**src/rtl/io_ring_pwr_seq.sv**
```systemverilog
// Power-up/power-down sequencer for the 1.8 V IO ring pad controls.
// Optional saturating fault counter enabled by defining IO_SEQ_FAULT_CNT_EN.
module io_ring_pwr_seq #(
    parameter int unsigned CNT_W      = 16,
    parameter int unsigned DEB_CYCLES = 16,
    parameter int unsigned IE_DELAY   = 4,
    parameter int unsigned OE_DELAY   = 8
) (
    input  logic       clk,
    input  logic       rst,
    input  logic       pg_vddio_i,
    input  logic       pg_vddx_i,
    input  logic       sw_off_i,
    output logic       pad_ret_o,
    output logic       pad_ie_o,
    output logic       pad_oe_en_o,
    output logic       io_ready_o,
    output logic [2:0] state_o
`ifdef IO_SEQ_FAULT_CNT_EN
    ,
    output logic [7:0] fault_cnt_o
`endif
);

    typedef enum logic [2:0] {
        StOff      = 3'd0,
        StDebounce = 3'd1,
        StIeOn     = 3'd2,
        StRetOff   = 3'd3,
        StReady    = 3'd4,
        StShutdown = 3'd5
    } state_e;

    state_e           state_q, state_d;
    logic [CNT_W-1:0] cnt_q, cnt_d;
    logic [1:0]       vddio_sync_q, vddx_sync_q;
    logic             pg_ok;
    logic             ret_q, ret_d, ie_q, ie_d, oe_q, oe_d;

    localparam logic [CNT_W-1:0] DebLast = CNT_W'(DEB_CYCLES - 1);
    localparam logic [CNT_W-1:0] IeLast  = CNT_W'(IE_DELAY - 1);
    localparam logic [CNT_W-1:0] OeLast  = CNT_W'(OE_DELAY - 1);

    assign pg_ok = vddio_sync_q[1] & vddx_sync_q[1];

    always_comb begin
        state_d = state_q;
        cnt_d   = cnt_q;
        // Loss of supply is checked first so it wins over sw_off_i and delay expiry.
        unique case (state_q)
            StOff: begin
                cnt_d = '0;
                if (pg_ok && !sw_off_i) state_d = StDebounce;
            end
            StDebounce: begin
                if (!pg_ok || sw_off_i) state_d = StOff;
                else if (cnt_q == DebLast) state_d = StIeOn;
                else cnt_d = cnt_q + CNT_W'(1);
            end
            StIeOn: begin
                if (!pg_ok || sw_off_i) state_d = StOff;
                else if (cnt_q == IeLast) state_d = StRetOff;
                else cnt_d = cnt_q + CNT_W'(1);
            end
            StRetOff: begin
                if (!pg_ok || sw_off_i) state_d = StOff;
                else if (cnt_q == OeLast) state_d = StReady;
                else cnt_d = cnt_q + CNT_W'(1);
            end
            StReady: begin
                if (!pg_ok) state_d = StOff;
                else if (sw_off_i) state_d = StShutdown;
            end
            StShutdown: begin
                if (!pg_ok || cnt_q == OeLast) state_d = StOff;
                else cnt_d = cnt_q + CNT_W'(1);
            end
            default: state_d = StOff;
        endcase
        if (state_d != state_q) cnt_d = '0;

        ie_d  = (state_d == StIeOn) || (state_d == StRetOff) ||
                (state_d == StReady) || (state_d == StShutdown);
        ret_d = !((state_d == StRetOff) || (state_d == StReady));
        oe_d  = (state_d == StReady);
    end

    always_ff @(posedge clk or posedge rst) begin
        if (rst) begin
            state_q      <= StOff;
            cnt_q        <= '0;
            vddio_sync_q <= 2'b00;
            vddx_sync_q  <= 2'b00;
            ret_q        <= 1'b1;
            ie_q         <= 1'b0;
            oe_q         <= 1'b0;
        end else begin
            state_q      <= state_d;
            cnt_q        <= cnt_d;
            vddio_sync_q <= {vddio_sync_q[0], pg_vddio_i};
            vddx_sync_q  <= {vddx_sync_q[0], pg_vddx_i};
            ret_q        <= ret_d;
            ie_q         <= ie_d;
            oe_q         <= oe_d;
        end
    end

    assign pad_ret_o   = ret_q;
    assign pad_ie_o    = ie_q;
    assign pad_oe_en_o = oe_q;
    assign io_ready_o  = oe_q;
    assign state_o     = state_q;

`ifdef IO_SEQ_FAULT_CNT_EN
    logic       fault;
    logic [7:0] fault_cnt_q;

    // Aborts during debounce are not faults; only loss of supply once pads are live.
    assign fault = !pg_ok && ((state_q == StIeOn) || (state_q == StRetOff) ||
                              (state_q == StReady) || (state_q == StShutdown));

    always_ff @(posedge clk or posedge rst) begin
        if (rst) begin
            fault_cnt_q <= 8'd0;
        end else if (fault && (fault_cnt_q != 8'hff)) begin
            fault_cnt_q <= fault_cnt_q + 8'd1;
        end
    end

    assign fault_cnt_o = fault_cnt_q;
`endif

endmodule

```
**config.mk**
```make
export PLATFORM = ihp-sg13g2
export DESIGN_NAME = io_ring_pwr_seq
export DESIGN_NICKNAME = d
export VERILOG_FILES = /design/src/rtl/io_ring_pwr_seq.sv
export SDC_FILE = /design/constraint.sdc
export NUM_CORES = 1
export LEC_CHECK = 0
export BUFFER_PORTS_ARGS = -buffer_cell sg13g2_buf_2
export CORE_ASPECT_RATIO = 1.1
export CORE_UTILIZATION = 35
export DETAILED_ROUTE_END_ITERATION = 16
export MAX_ROUTING_LAYER = Metal4
export PLACE_DENSITY = 0.57
export SYNTH_ARGS = -nofsm -noshare
export SYNTH_HDL_FRONTEND = slang
export SYNTH_SLANG_ARGS = --single-unit
```
**constraint.sdc**
```tcl
create_clock -name clk -period 1.3 [get_ports clk]
set_clock_uncertainty 0.05 [all_clocks]
set_input_delay 0.26 -clock clk [delete_from_list [all_inputs] [get_ports clk]]
set_output_delay 0.26 -clock clk [all_outputs]
set_load 0.01 [all_outputs]
```
==> results of run 1 <==
## repair_timing
item	in CTS	in global routing
setup endpoints to repair	19	21
endpoints found under the hold margin	0	0
setup buffers	7	3
pin swaps	7	11
resized for setup	3	9
## through the flow
| stage | TNS [ns] | instances | setup slack [ns] | utilization (%) | total power, µW |
|---|---|---|---|---|---|
| 2_1_floorplan | -0.08259 | 138 | -0.01020 | - | 1115 |
| 3_3_place_gp | -2.422 | 190 | -0.1752 | 41.16 | 1131 |
| 3_5_place_dp | -3.264 | 190 | -0.2225 | 41.16 | 1132 |
| 4_1_cts | -1.749 | 203 | -0.1229 | 43.22 | 1449 |
| 5_1_grt | -3.828 | 204 | -0.2375 | 44.03 | 1481 |
| 6_report | -1.966 | 204 | -0.1422 | 44.03 | 1441 |
## flip-flops by register name, summed over array words and instances, names as in the netlist
name and flops:
cnt_q 16, state_o 3, vddio_sync_q 2, vddx_sync_q 2, io_ready_o 1, pad_ie_o 1
pad_ret_o 1
## layout by cell type, fill, tap and decap left out
cell and instances:
buf_2 16, inv_1 6, nor2_1 6, nand3_1 10
nand2_1 10, nor4_1 4, nor3_1 2, nand4_1 4
nor4_2 3, nand2b_1 3, mux2_2 1, nor2b_1 3
or4_1 4, buf_1 45, buf_8 1, a21o_1 1
xor2_1 11, and4_1 2, nor2_2 15, a21oi_1 3
and2_1 4, a221oi_1 1, or2_1 1, a21oi_2 1
a22oi_1 1, or2_2 1, nand2b_2 1, o21ai_1 2
buf_4 6, dfrbpq_2 3, mux2_1 1, nand3b_1 4
dfrbpq_1 23, nor3_2 1, xnor2_1 4
## logic make-up (layout without fill, tap and decap cells)
kind of cell              Yosys count  count (layout)  share of synthesized area (%)
buffers and inverters               8              74                          3.852
muxes                               2               2                          1.526
DFF                                26              26                          51.02
AOI/OAI and AO/OA                   9               9                          3.705
and+or+nand+nor                    78              78                          31.18
xor gates and xnor gates           15              15                          8.721
## layer usage
metal   routed length [µm]  GRT usage [%]
Metal2                2400          11.70
Metal3                1678          6.178
Metal4                 152         0.3989
Metal5                   0              -
## worst paths after layout
path | endpoint | slack (ns) | cells after the start
worst max-delay path | cnt_q[5] | -0.14 | 9
worst min-delay path | vddx_sync_q[0] | 0.1 | 1
worst max register to register | cnt_q[5] | -0.14 | 9
worst min register to register | vddio_sync_q[1] | 0.15 | 0
max in group asynchronous | pad_ret_o | 0.55 | 3
min in group asynchronous | cnt_q[8] | 0.37 | 2
## critical path, stage by stage, from the launching register on
cell and delay [ns]:
dfrbpq_1 0.18, or4_1 0.23, buf_2 0.10, nor4_2 0.12
mux2_2 0.16, nand3_1 0.11, a22oi_1 0.10, buf_2 0.13
buf_4 0.13, nor2_2 0.03
## final cells by class
type                       instances  area [µm²]  share of cell area (%)
sequential                        26        1279                   41.69
multi-input combinational        104        1174                   38.26
inverter                           4       21.77                  0.7096
timing repair buffer              63       509.8                   16.62
clock inverter                     2       10.89                  0.3548
clock buffer                       5       72.58                   2.365
## power by group
part / total [µW] / internal (µW) / switching, µW
clock network: 322 / 147 / 175
logic: 35.9 / 12.3 / 23.5
registers: 1080 / 1080 / 1.81
==> flow_summary.ini, run 1 <==
[synth]
synth_area_mm2 = 0.002497
ys_ff_latch = 26
synth_cell_types = 30
yosysTopAreaCell = dfrbpq_1
yosysWarnings = 1
yosysMostFrequentCell = dfrbpq_1
synth_seq_area_share_pct = 51.02
syn_avg_cell_area_um2 = 18.09
syn_inst = 138
yosysTopAreaCellShare_pct = 51.02
syn_nets = 143
synthTopCellsByCount = dfrbpq_1, nor2_1, xor2_1
ys_top_cells_by_area = dfrbpq_1, xor2_1, nor2_2
synthFlopType = dfrbpq_1

[timing]
whs_ns = 0.09665
setup_viol = 19
hold_viol_final = 0
max-slew-margin-rel_pct = 86.54
fmax_mhz = 693.4
drv_fanout = 0
drv_slew = 0
min_period_ns = 1.442
worst_slew_pin_slew_ns = 0.3375
fin_crit_sh_pct = 110.9
final.setup.worst_slack_ns = -0.1422
rsz0062_at_grt = true

[layout]
finalNetCount = 209
final_layout_size_suffix_gt1_share_pct = 24.02
fin_area_mm2 = 0.003068
fillers = 453
syn_to_final_growth_pct = 22.89
antenna_cells = 0

[global_route]
grtUsageTotal_pct = 6.102
grt-ovfl-total = 0
first_global_vias = 1236
grt_max_degree = 9
grt_pass1_wl_um = 7149
antenna_found_initial = 0

[die]
fp.dieW_um = 115.5
start_util_pct = 35.82
core_area_mm2 = 0.006969
fp-row-count = 23
io_pins = 12
nWellTaps = 0
design.die.area_mm2 = 0.01428
die_h_um = 123.6

[power]
peakVddDrop_uv = 3451
power_density_mw_per_mm2 = 469.5
p_leak_uw = 0.2521

[critical_path]
worst_setup_path_start_kind = flip-flop
setup.worst_path.end_class = flip-flop
crit_type = flip-flop to flip-flop
worstSetupStartpoint = cnt_q[8]
arrival_ns = 1.47
crit_fanout = 5
crit_required_ns = 1.33
r2r-start = cnt_q[8]

[route]
route.final.wire_length_um = 4232
drtIter0Drc = 95
first_pass_iters = 4
num_vias = 1161
viasPerCell = 5.691
wire_per_inst_um = 20.75
final_antenna_net_count = 0
drc = 0

[placement]
place_congestion = 0.5938
placed_area_mm2 = 0.002869
portBuffers = 11
dp_hpwl_um = 3205

[outcome]
failed_checks = negative setup slack
outcome = finished, violations left

[cts]
hold_buffers = 0
clockBufferDepth = 2
insertion_delay_ns = 0.20
cts_root_buffer = buf_4
cts_buffers = 5
cts_tree = done
clk_pin_slew_ns = 0.05
h-tree-depth = 2
clock_sinks = 26

[worst_hold_path]
hold_class = input port to flip-flop
hp-start = pg_vddx_i

[run]
cap_violations = 0
No activity file was read; power rests on OpenSTA's default activity.
==> inputs of run 2 (changes only) <==
RECOVER_POWER = 100   (was default)
==> run 2 against run 1 <==
Net effect:
- the flow still finishes with violations (negative setup slack)
- final area down 0.41%
- routed wire length increased by 0.47%
- sequential share of layout area up 0.17 points
- critical endpoint unchanged
- largest power group unchanged
==> flow_summary.ini, run 2 (same netlist as run 1, synthesis figures left out) <==
[outcome]
outcome = finished, violations left
failed_checks = negative setup slack

[layout]
largest_register_ffs = 16
finalNetCount = 209
final_cell_mix = buf_1, dfrbpq_1, nor2_2
final_layout_size_suffix_gt1_share_pct = 20.59
largest-register = cnt_q
mostFrequentLayoutCell = buf_1
fillers = 457
final_cells = 204
antenna_cells = 0
syn_to_final_growth_pct = 22.38
final_util_pct = 43.84

[die]
fp.dieW_um = 115.5
start_util_pct = 35.82
nWellTaps = 0
fp-row-count = 23
design.die.area_mm2 = 0.01428
io_pins = 12
die_h_um = 123.6
core_area_mm2 = 0.006969

[route]
route.final.wire_length_um = 4252
num_vias = 1166
viasPerCell = 5.716
drc = 0
wire_per_inst_um = 20.84
drtIter0Drc = 91
final_antenna_net_count = 0
first_pass_iters = 4

[placement]
portBuffers = 11
dp_hpwl_um = 3205
place_inst = 190
place_congestion = 0.5938

[cts]
insertion_delay_ns = 0.20
cts_tree = done
clock_sinks = 26
clk_pin_slew_ns = 0.05
cts_buffers = 5
hold_buffers = 0
h-tree-depth = 2
cts_root_buffer = buf_4
clockBufferDepth = 2

[global_route]
antenna_found_initial = 0
first_global_vias = 1236
grt_pass1_wl_um = 7149
grt-ovfl-total = 0
grtUsageTotal_pct = 6.102
grt_max_degree = 9

[power]
p_switching_uw = 201.1
power_frac_seq_pct = 75.1
p_total_uw = 1441
peakVddDrop_uv = 4206
combinationalPowerShare_pct = 2.5
switching_share_pct = 13.95
internal_power_uw = 1240
power_density_mw_per_mm2 = 471.6
pwr-share-clk_pct = 22.4
p_leak_uw = 0.2520

[critical_path]
crit_fanout = 5
crit_required_ns = 1.33
cp_common_cell = buf_2
crit_type = flip-flop to flip-flop
critPathSlowestCell = or4_1
path_buf_inv = 3
worst_setup_path_start_kind = flip-flop
setup.worst_path.end_class = flip-flop
worstSetupStartpoint = cnt_q[8]
path_cells = or4_1 -> buf_2 -> nor4_2 -> mux2_2 -> nand3_1 -> a22oi_1 -> buf_2 -> buf_4 -> nor2_2
path_delay_family = simple AND/OR/NAND/NOR gates
r2r-start = cnt_q[8]
arrival_ns = 1.47
slowest_delay_ns = 0.23

[timing]
drv_slew = 0
final.setup.worst_slack_ns = -0.1392
worst_slew_pin_slew_ns = 0.3374
fmax_mhz = 694.8
max-slew-margin-rel_pct = 86.54
fin_crit_sh_pct = 110.7
min_period_ns = 1.439
drv_fanout = 0
rsz0062_at_grt = true
hold_viol_final = 0
setup_viol = 19

[run]
cap_violations = 0

[worst_hold_path]
hold_class = input port to flip-flop
hp-start = pg_vddx_i
-- run 2: routing by layer --
metal	routed length, µm	global-route usage [%]	vias up
Metal1	-	-	629
Metal3	1693	6.178	19
Metal4	124	0.3989	0
Metal5	0	-	-
Metal2	2434	11.70	518
-- run 2: final cells by class --
cell class / count / area, µm² / share of cell area [%]
timing repair buffer: 63 / 497.1 / 16.27
multi-input combinational: 104 / 1174 / 38.42
clock inverter: 2 / 10.89 / 0.3563
inverter: 4 / 21.77 / 0.7126
clock buffer: 5 / 72.58 / 2.375
sequential: 26 / 1279 / 41.86
-- run 2: through the flow --
step                hold slack (ns)  worst slack, ns  cell area, µm²  TNS [ns]
finish                      0.09601          -0.1392            3055    -1.914
detailed placement           0.1342          -0.2225            2869    -3.264
global route                0.08052          -0.2375            3055    -3.828
CTS                         0.09157          -0.1229            3012    -1.749
global placement             0.1350          -0.1752            2869    -2.422
floorplan                    0.1336         -0.01020            2504  -0.08259
-- run 2: worst paths after layout --
| check | end | slack [ns] | depth (start not counted) |
|---|---|---|---|
| setup / recovery | cnt_q[5] | -0.14 | 9 |
| hold / removal | vddx_sync_q[0] | 0.1 | 1 |
| setup reg to reg | cnt_q[5] | -0.14 | 9 |
| hold reg to reg | vddio_sync_q[1] | 0.15 | 0 |
| max in group asynchronous | cnt_q[2] | 0.53 | 3 |
| min in group asynchronous | cnt_q[8] | 0.37 | 2 |
-- run 2: power by group through the flow --
stage	clock network (µW)	registers, µW	logic (µW)
after floorplan	0	1100	16.8
after global placement	0	1100	33.4
after detailed placement	0	1100	34.5
after CTS	332	1080	35.0
after global routing	360	1080	39.9
final	323	1080	35.6
-- run 2: timing repair --
action                     CTS  global route
resized for setup            3             9
setup buffers                7             3
pin swaps                    7            11
hold endpoints to repair     0             0
setup endpoints to repair   19            21
==> inputs of run 3 (changes only) <==
clock period = 1.2 ns   (was 1.3 ns; I/O delays follow)
==> run 3 against run 2 <==
Net effect:
- the flow still finishes with violations (negative setup slack)
- via count grew 1.4%
- sequential cell count stayed put
- core utilization is 1.0 points higher
- register-to-register slack worse by 0.08 ns
- critical path depth shrank 2
- clock power up 10%
- hold slack lost 0.021 ns
- die area is the same
- non-clock buffer count rose by 8
- final area grew 2.3%
- highest routed layer unchanged
==> flow_summary.ini, run 3 (same netlist as run 1, synthesis figures left out) <==
[power]
switching_share_pct = 13.64
pwr-share-clk_pct = 22.7
internal_power_uw = 1354
p_switching_uw = 214.0
combinationalPowerShare_pct = 2.6
power_density_mw_per_mm2 = 501.8
power_frac_seq_pct = 74.8
peakVddDrop_uv = 10870
p_leak_uw = 0.2491

[cts]
cts_root_buffer = buf_4
cts_buffers = 5
insertion_delay_ns = 0.20
clk_pin_slew_ns = 0.05
hold_buffers = 0
clock_sinks = 26
h-tree-depth = 2
cts_tree = done
clockBufferDepth = 2

[route]
route.final.wire_length_um = 4301
num_vias = 1182
drtIter0Drc = 60
wl_metal4_um = 52
wire_per_inst_um = 20.19
drt-metal2-wl_um = 2527
drc = 0
final_antenna_net_count = 0
first_pass_iters = 4
viasPerCell = 5.549
wl_metal3_um = 1720

[timing]
min_period_ns = 1.415
max-slew-margin-rel_pct = 90.85
hold_viol_final = 0
drv_fanout = 0
fmax_mhz = 706.6
whs_ns = 0.07542
final.setup.worst_slack_ns = -0.2152
setup_viol = 22
rsz0062_at_grt = true
worst_slew_pin_slew_ns = 0.2295
fin_crit_sh_pct = 117.9
drv_slew = 0

[global_route]
grtUsageTotal_pct = 6.290
first_global_vias = 1264
grt_max_degree = 9
grt_pass1_wl_um = 7452
grt-ovfl-total = 0
antenna_found_initial = 0

[layout]
final_layout_size_suffix_gt1_share_pct = 21.60
largest-register = cnt_q
fin_area_mm2 = 0.003126
antenna_cells = 0
largest_register_ffs = 16
syn_to_final_growth_pct = 25.22
fillers = 445
final_cell_mix = buf_1, dfrbpq_1, nor2_2, buf_2, xor2_1
finalNetCount = 217
mostFrequentLayoutCell = buf_1

[die]
fp.dieW_um = 115.5
fp-row-count = 23
die_h_um = 123.6
nWellTaps = 0
io_pins = 12
core_area_mm2 = 0.006969
start_util_pct = 35.82
design.die.area_mm2 = 0.01428

[placement]
placed_area_mm2 = 0.002934
portBuffers = 11
dp_hpwl_um = 3398
place_congestion = 0.5890

[critical_path]
critPathSlowestCell = or4_1
setup.worst_path.end_class = flip-flop
crit_fanout = 6
crit_type = flip-flop to flip-flop
slowest_delay_ns = 0.22
arrival_ns = 1.45
path_cells = or4_1 -> nand3b_1 -> o21ai_1 -> nand3_1 -> a22oi_1 -> buf_4 -> nor2_2
worst_setup_path_start_kind = flip-flop
crit_required_ns = 1.23

[outcome]
outcome = finished, violations left
failed_checks = negative setup slack

[worst_hold_path]
hold_class = input port to flip-flop

[run]
cap_violations = 0
-- run 3: cell types whose count changed in the layout (fill, tap and decap cells not counted) --
cell	previous run	this run
buf_2	9	14
buf_1	52	56
nor2_1	6	7
nor2_2	15	14
-- run 3: per-stage QoR --
stage          utilization, %  cells  power (µW)  setup TNS [ns]  setup slack, ns
2_1_floorplan               -    138        1208          -1.273          -0.1102
6_report                44.86    213        1569          -3.876          -0.2152
4_1_cts                 44.10    210        1577          -3.938          -0.2250
5_1_grt                 44.86    213        1618          -5.812          -0.3196
3_3_place_gp            42.10    198        1226          -2.909          -0.1661
3_5_place_dp            42.10    198        1227          -3.491          -0.2135
-- run 3: final cells by class --
cell class | count | area, µm² | area share [%]
sequential | 26 | 1279 | 40.92
multi-input combinational | 104 | 1170 | 37.43
clock inverter | 2 | 10.89 | 0.3482
clock buffer | 6 | 79.83 | 2.554
timing repair buffer | 71 | 564.3 | 18.05
inverter | 4 | 21.77 | 0.6965
-- run 3: path summary, 6_finish.rpt --
check / end / start / slack, ns / cells past startpoint
worst max-delay path: cnt_q[6] / cnt_q[8] / -0.22 / 7
worst min-delay path: vddio_sync_q[0] / pg_vddio_i / 0.08 / 1
worst max register to register: cnt_q[6] / cnt_q[8] / -0.22 / 7
worst min register to register: vddio_sync_q[1] / vddio_sync_q[0] / 0.16 / 0
max in group asynchronous: cnt_q[5] / rst / 0.48 / 3
min in group asynchronous: cnt_q[9] / rst / 0.32 / 2
-- run 3: repair_timing --
item                                    4_1_cts  5_1_grt
pin swaps                                    13        7
gates resized for setup                       5        8
endpoints found under the setup margin       21       22
setup buffers                                 5        5
-- run 3: power by group through the flow --
| stage | clock network, µW | registers, µW | logic (µW) |
|---|---|---|---|
| after floorplan | 0 | 1190 | 18.2 |
| after CTS | 366 | 1170 | 38.5 |
| after global routing | 403 | 1170 | 44.4 |
| final | 356 | 1170 | 40.3 |
| after global placement | 0 | 1190 | 36.9 |
| after detailed placement | 0 | 1190 | 37.5 |
-- run 3: critical path, delay by kind of cell, from the launching register on --
kind	cells	cell delay, ns
buf+inv	1	0.17
compound gates	2	0.32
simple gates	4	0.58
flops	1	0.19
-- run 3: per-layer routing --
metal | part of all wire (%) | up-vias | GRT usage (%)
Metal3 | 40 | 15 | 6.545
Metal1 | - | 648 | -
Metal5 | 0 | - | -
Metal2 | 59 | 519 | 12.23
Metal4 | 1.2 | 0 | 0
